<file path="src/rtl/gpio_int_pkg.sv">
// Shared types and default sizing for the GPIO interrupt aggregator.
package gpio_int_pkg;

   localparam int N_SRC_DEF = 8;
   localparam int ID_W_DEF  = $clog2(N_SRC_DEF);

   typedef enum logic [1:0] {
      ST_IDLE    = 2'd0,
      ST_ASSERT  = 2'd1,
      ST_HOLDOFF = 2'd2
   } state_t;

endpackage

</file>
<file path="src/rtl/gpio_int_prio_enc.sv">
// Fixed-priority encoder: reports the lowest-index set bit and whether any bit is set.
module gpio_int_prio_enc #(
   parameter int N    = 8,
   parameter int ID_W = 3
) (
   input  logic [N-1:0]    i_vec,
   output logic [ID_W-1:0] o_id,
   output logic            o_any
);

   always_comb begin
      o_id  = '0;
      o_any = |i_vec;
      for (int k = N - 1; k >= 0; k--) begin
         if (i_vec[k]) o_id = ID_W'(k);
      end
   end

endmodule

</file>
<file path="src/rtl/gpio_int_aggr.sv">
// GPIO interrupt aggregator: edge capture, pending/overflow tracking, fixed-priority presentation with post-ack holdoff.
// Optional ack-timeout watchdog enabled by defining GPIO_INT_AGGR_TIMEOUT_EN.
module gpio_int_aggr
   import gpio_int_pkg::*;
#(
   parameter int N_SRC     = N_SRC_DEF,
   parameter int HOLDOFF_W = 8,
   localparam int ID_W     = $clog2(N_SRC)
) (
   input  logic                 clk_apb,
   input  logic                 rst_apb,
   input  logic [N_SRC-1:0]     int_raw,
   input  logic [N_SRC-1:0]     int_mask,
   input  logic [HOLDOFF_W-1:0] holdoff_cycles,
   input  logic                 irq_ack,
   input  logic                 ovf_clr,
   output logic                 irq_valid,
   output logic [ID_W-1:0]      irq_id,
   output logic [N_SRC-1:0]     pend,
   output logic                 overflow,
   output logic                 ack_timeout
);

   logic [N_SRC-1:0]     r_raw_q;
   logic [N_SRC-1:0]     r_edge;
   logic [N_SRC-1:0]     r_pend;
   logic                 r_ovf;
   state_t               r_state;
   logic [ID_W-1:0]      r_id;
   logic [HOLDOFF_W-1:0] r_cnt;

   logic                 w_ack;
   logic                 w_timeout;
   logic [N_SRC-1:0]     w_clr;
   logic                 w_ovf_evt;
   logic [ID_W-1:0]      w_id;
   logic                 w_any;

   assign w_ack     = (r_state == ST_ASSERT) && irq_ack;
   assign w_clr     = w_ack ? ({{(N_SRC-1){1'b0}}, 1'b1} << r_id) : '0;
   // A bit being acked in the same cycle as its new edge is not an overflow; the edge re-arms it.
   assign w_ovf_evt = |(r_edge & r_pend & ~w_clr);

   gpio_int_prio_enc #(
      .N    (N_SRC),
      .ID_W (ID_W)
   ) u_prio_enc (
      .i_vec (r_pend & ~int_mask),
      .o_id  (w_id),
      .o_any (w_any)
   );

   always_ff @(posedge clk_apb) begin
      if (rst_apb) begin
         r_raw_q <= '0;
         r_edge  <= '0;
         r_pend  <= '0;
         r_ovf   <= 1'b0;
      end else begin
         r_raw_q <= int_raw;
         r_edge  <= int_raw & ~r_raw_q;
         r_pend  <= (r_pend & ~w_clr) | r_edge;
         if (w_ovf_evt)    r_ovf <= 1'b1;
         else if (ovf_clr) r_ovf <= 1'b0;
      end
   end

   always_ff @(posedge clk_apb) begin
      if (rst_apb) begin
         r_state <= ST_IDLE;
         r_id    <= '0;
         r_cnt   <= '0;
      end else begin
         case (r_state)
            ST_IDLE: begin
               if (w_any) begin
                  r_state <= ST_ASSERT;
                  r_id    <= w_id;
               end
            end
            ST_ASSERT: begin
               if (w_ack) begin
                  if (holdoff_cycles == '0) begin
                     r_state <= ST_IDLE;
                  end else begin
                     r_cnt   <= holdoff_cycles;
                     r_state <= ST_HOLDOFF;
                  end
               end else if (w_timeout) begin
                  r_state <= ST_IDLE;
               end
            end
            ST_HOLDOFF: begin
               // Leaving as the count steps down to 1 keeps irq_valid low for exactly holdoff_cycles cycles.
               r_cnt <= r_cnt - 1'b1;
               if (r_cnt <= HOLDOFF_W'(2)) r_state <= ST_IDLE;
            end
            default: r_state <= ST_IDLE;
         endcase
      end
   end

`ifdef GPIO_INT_AGGR_TIMEOUT_EN
   logic [15:0] r_to_cnt;
   logic        r_to_flag;

   assign w_timeout = (r_state == ST_ASSERT) && !irq_ack && (r_to_cnt == 16'hFFFF);

   always_ff @(posedge clk_apb) begin
      if (rst_apb) begin
         r_to_cnt  <= '0;
         r_to_flag <= 1'b0;
      end else begin
         if ((r_state != ST_ASSERT) || w_ack) r_to_cnt <= '0;
         else                                 r_to_cnt <= r_to_cnt + 16'd1;
         if (w_timeout)    r_to_flag <= 1'b1;
         else if (ovf_clr) r_to_flag <= 1'b0;
      end
   end

   assign ack_timeout = r_to_flag;
`else
   assign w_timeout   = 1'b0;
   assign ack_timeout = 1'b0;
`endif

   assign irq_valid = (r_state == ST_ASSERT);
   assign irq_id    = r_id;
   assign pend      = r_pend;
   assign overflow  = r_ovf;

endmodule

</file>
<file path="config.mk">
export PLATFORM = ihp-sg13g2
export DESIGN_NAME = gpio_int_aggr
export DESIGN_NICKNAME = d
export VERILOG_FILES = /design/src/rtl/gpio_int_pkg.sv /design/src/rtl/gpio_int_prio_enc.sv /design/src/rtl/gpio_int_aggr.sv
export SDC_FILE = /design/constraint.sdc
export NUM_CORES = 1
export LEC_CHECK = 0
export BUFFER_PORTS_ARGS = -buffer_cell sg13g2_buf_4
export CORE_UTILIZATION = 39
export CTS_BUF_LIST = sg13g2_buf_4 sg13g2_buf_8
export DETAILED_ROUTE_END_ITERATION = 10
export GPL_ROUTABILITY_DRIVEN = 0
export PLACE_DENSITY = 0.62
export SETUP_SLACK_MARGIN = 0.02
export SLEW_MARGIN = 20
export SYNTH_ARGS = -nofsm -noshare
export SYNTH_HDL_FRONTEND = slang
export SYNTH_SLANG_ARGS = --single-unit
</file>
<file path="constraint.sdc">
create_clock -name clk_apb -period 1.15 [get_ports clk_apb]
set_input_delay 0.0575 -clock clk_apb [delete_from_list [all_inputs] [get_ports clk_apb]]
set_output_delay 0.0575 -clock clk_apb [all_outputs]
set_load 0.01 [all_outputs]
</file>
==> impl_metrics.env <==
export IMPL_status="complete, no violations"
export IMPL_arrival_ns=1.17
export IMPL_die_w_um=128.5
export IMPL_dr_pass1_iters=4
export IMPL_grt_pass1_wl_um=10370
export IMPL_regToRegEndpoint="overflow"
export IMPL_syn_cell_area_um2=3413
export IMPL_die_h_um=128.5
export IMPL_period_needed_ns=1.066
export IMPL_maxSlewViolCount=0
export IMPL_wl_um=6423
export IMPL_avgSynthCellArea_um2=16.41
export IMPL_slew_limit_headroom_pct=90.39
export IMPL_clock_sinks=38
export IMPL_ys_types=26
export IMPL_max_freq_mhz=938.5
export IMPL_p_sw_mw=0.5546
export IMPL_post_synth_top_count_cell="dfrbpq_1"
export IMPL_vias_per_cell=5.172
export IMPL_setup_viol=0
export IMPL_grt_max_degree=9
export IMPL_grt_ovfl_total=0
export IMPL_nNetsFinal=342
export IMPL_routed_wl_metal3_um=2888
export IMPL_portBuffers=40
export IMPL_hold_end="r_cnt[0]"
export IMPL_yosys_most_used_dff="dfrbpq_1"
export IMPL_detail_route_antenna_nets=0
export IMPL_gr_usage_all_layers_pct=5.791
export IMPL_reg2reg_depth=6
export IMPL_num_rows=24
export IMPL_critPathRequiredTime_ns=1.26
export IMPL_critical_path_cell_chain="nand3b_1 -> buf_1 -> nor3_1 -> nor3_1 -> nor4_1 -> a21oi_1"
export IMPL_holdCritStartpoint="holdoff_cycles[0]"
export IMPL_powerDensity_nw_per_um2=645.3
export IMPL_drc_errors=0
export IMPL_worst_pin_slew_ns=0.2408
export IMPL_sequentialPowerShare_pct=65.5
export IMPL_cp_start_kind="flip-flop"
export IMPL_peakVddDrop_uv=5005
export IMPL_p_comb_share_pct=14.2
export IMPL_detail_route_wl_per_cell_um=20.46
export IMPL_worstHoldPathType="in -> reg"
export IMPL_drtIter0Drc=48
export IMPL_grt_pass1_vias=1688
export IMPL_yosys_top_cells_count="38 x dfrbpq_1, 25 x a21oi_1, 25 x nor2b_1"
export IMPL_initial_core_util_pct=40.40
export IMPL_critPathMaxStageDelay_ns=0.18
export IMPL_dp_final_hpwl_um=5182
export IMPL_utilization_pct=54.62
export IMPL_path_buf_inv=1
export IMPL_wl_metal2_um=3456
export IMPL_netlist_instances=208
export IMPL_path_delay_family="simple AND/OR/NAND/NOR gates"
export IMPL_hold_path_depth=3
export IMPL_r2r_slack_ns=0.08
export IMPL_placeableCoreArea_um2=8448
export IMPL_skew_ns=0.007214
export IMPL_antenna_found_initial=0
export IMPL_io_pins=42
export IMPL_synth_top_cell_area_share_pct=54.55
export IMPL_clkLatencyLatePin_ns=0.23
export IMPL_synthTopCellsByArea="dfrbpq_1 55%, a21oi_1 6.6%, nor2b_1 6.6%"
export IMPL_slowest_stage="dfrbpq_1"
export IMPL_synth_warnings=1
export IMPL_clk_pin_slew_ns=0.05
export IMPL_cts_root_buf="buf_4"
export IMPL_yosys_area_top_type="dfrbpq_1"
export IMPL_cts_tree="built"
export IMPL_setup_tns_ns=0
export IMPL_vias=1624
export IMPL_power_leakage_nw=264.8
export IMPL_finalCritPeriodShare_pct=92.65
export IMPL_clockBufferDepth=2
export IMPL_area_growth_pct=35.19
export IMPL_rsz0062_at_grt="no"
export IMPL_internal_power_mw=2.423
export IMPL_max_cap_violations=0
export IMPL_cts_max_level=3
export IMPL_worstSetupPathType="reg -> reg"
export IMPL_path_max_fanout=4
export IMPL_cts_buffers=9
export IMPL_yosysSeqAreaShare_pct=54.55
export IMPL_r2r_start="r_state[1]"
export IMPL_metal4_length_um=78
export IMPL_drive_gt1_share_pct=16.56
export IMPL_path_common_cell="nor3_1"
export IMPL_antennaDiodeCount=0
export IMPL_tap_cells=0
export IMPL_hold_viol_final=0
export IMPL_die_area_um2=16520
export IMPL_fanout_violations=0
export IMPL_ys_ff_latch=38
export IMPL_clock_power_share_pct=20.2
export IMPL_sw_frac_of_total_pct=18.63
export IMPL_end_kind="flip-flop"
==> flip-flops by register name (all words and copies together), names as in the netlist <==
| name | count |
|---|---|
| pend | 8 |
| r_state | 2 |
| irq_id | 3 |
| r_raw_q | 8 |
| overflow | 1 |
| r_cnt | 8 |
| r_edge | 8 |
==> worst reg2reg max path: stages (launching register included) <==
cell,delay (ns)
dfrbpq_1,0.18
nand3b_1,0.18
buf_1,0.14
nor3_1,0.14
nor3_1,0.07
nor4_1,0.14
a21oi_1,0.09
==> how the worst max path moves through the flow <==
stage | from | end | slack, ns | cells past startpoint
2_1_floorplan | r_state[1] | overflow | 0.16 | 7
3_3_place_gp | r_state[1] | overflow | 0.09 | 5
3_5_place_dp | r_state[1] | overflow | 0.06 | 5
4_1_cts | r_state[1] | overflow | 0.05 | 5
5_1_grt | r_state[1] | overflow | 0.008 | 6
6_report | r_state[1] | overflow | 0.08 | 6
==> what timing repair did <==
item | in CTS | in global routing
hold buffers | 10 | 0
endpoints found under the setup margin | 0 | 5
setup buffers | 0 | 1
hold endpoints to repair | 12 | 0
resized for setup | 0 | 2
==> layout by cell type, fill, tap and decap left out <==
cell type / instances
nand2b_1: 9
nor3_1: 6
buf_2: 1
nand2_1: 13
dlygate4sd3_1: 10
tielo: 1
and2_1: 10
buf_4: 49
tiehi: 38
o21ai_1: 14
inv_1: 14
buf_1: 15
or3_1: 2
a22oi_1: 4
nor2b_1: 25
and4_1: 1
dfrbpq_1: 38
xnor2_1: 2
or4_1: 3
nor2_1: 14
a21oi_1: 25
xor2_1: 1
nor4_1: 5
and2_2: 1
or2_1: 2
nand3b_1: 2
a221oi_1: 2
nor3_2: 1
nand3_1: 1
a21o_1: 5
==> power by group through the flow <==
stage / registers [mW] / logic, mW / clock network, mW
after detailed placement: 1.97 / 0.398 / 0
final: 1.95 / 0.424 / 0.603
after global routing: 1.96 / 0.471 / 0.666
after CTS: 1.95 / 0.421 / 0.621
after floorplan: 1.97 / 0.224 / 0
after global placement: 1.97 / 0.398 / 0
==> metal layers <==
metal	vias up	GRT usage, %	share of wire (%)
Metal5	-	0	0
Metal4	0	0	1.2
Metal3	18	9.296	45
Metal2	702	14.46	54
Metal1	904	-	-
==> stage by stage <==
stage	hold WS, ns	total power [mW]	cells	cell area (um^2)	setup WS (ns)
global placement	0.2174	2.368	292	4293	0.09085
global route	0.01261	3.094	314	4614	0.008205
floorplan	0.1551	2.198	245	3681	0.1570
CTS	0.01153	2.992	313	4598	0.04908
detailed placement	0.2178	2.370	292	4293	0.06249
finish	0.01667	2.977	314	4614	0.08449
==> final cells by class <==
cell class,instances,area [um^2]
repair buffers,66,861.8
flip-flops and latches,38,1862
fillers,484,3834
inverters,12,65.32
multi-input cells,148,1401
clock buffers,9,130.6
tie cells,39,283.0
clock inverters,2,10.89
==> cells by family (layout without fill, tap and decap cells) <==
kind of cell    after synthesis  after routing  share of synthesized area, %
simple gates                 95             95                         25.15
other cells                   2             39                        0.4253
xor+xnor                      3              3                         1.276
flops                        38             38                         54.55
compound gates               50             50                         14.35
buf+inv                      20             89                         4.253
Note: power is estimated with default switching activity, not from simulation.
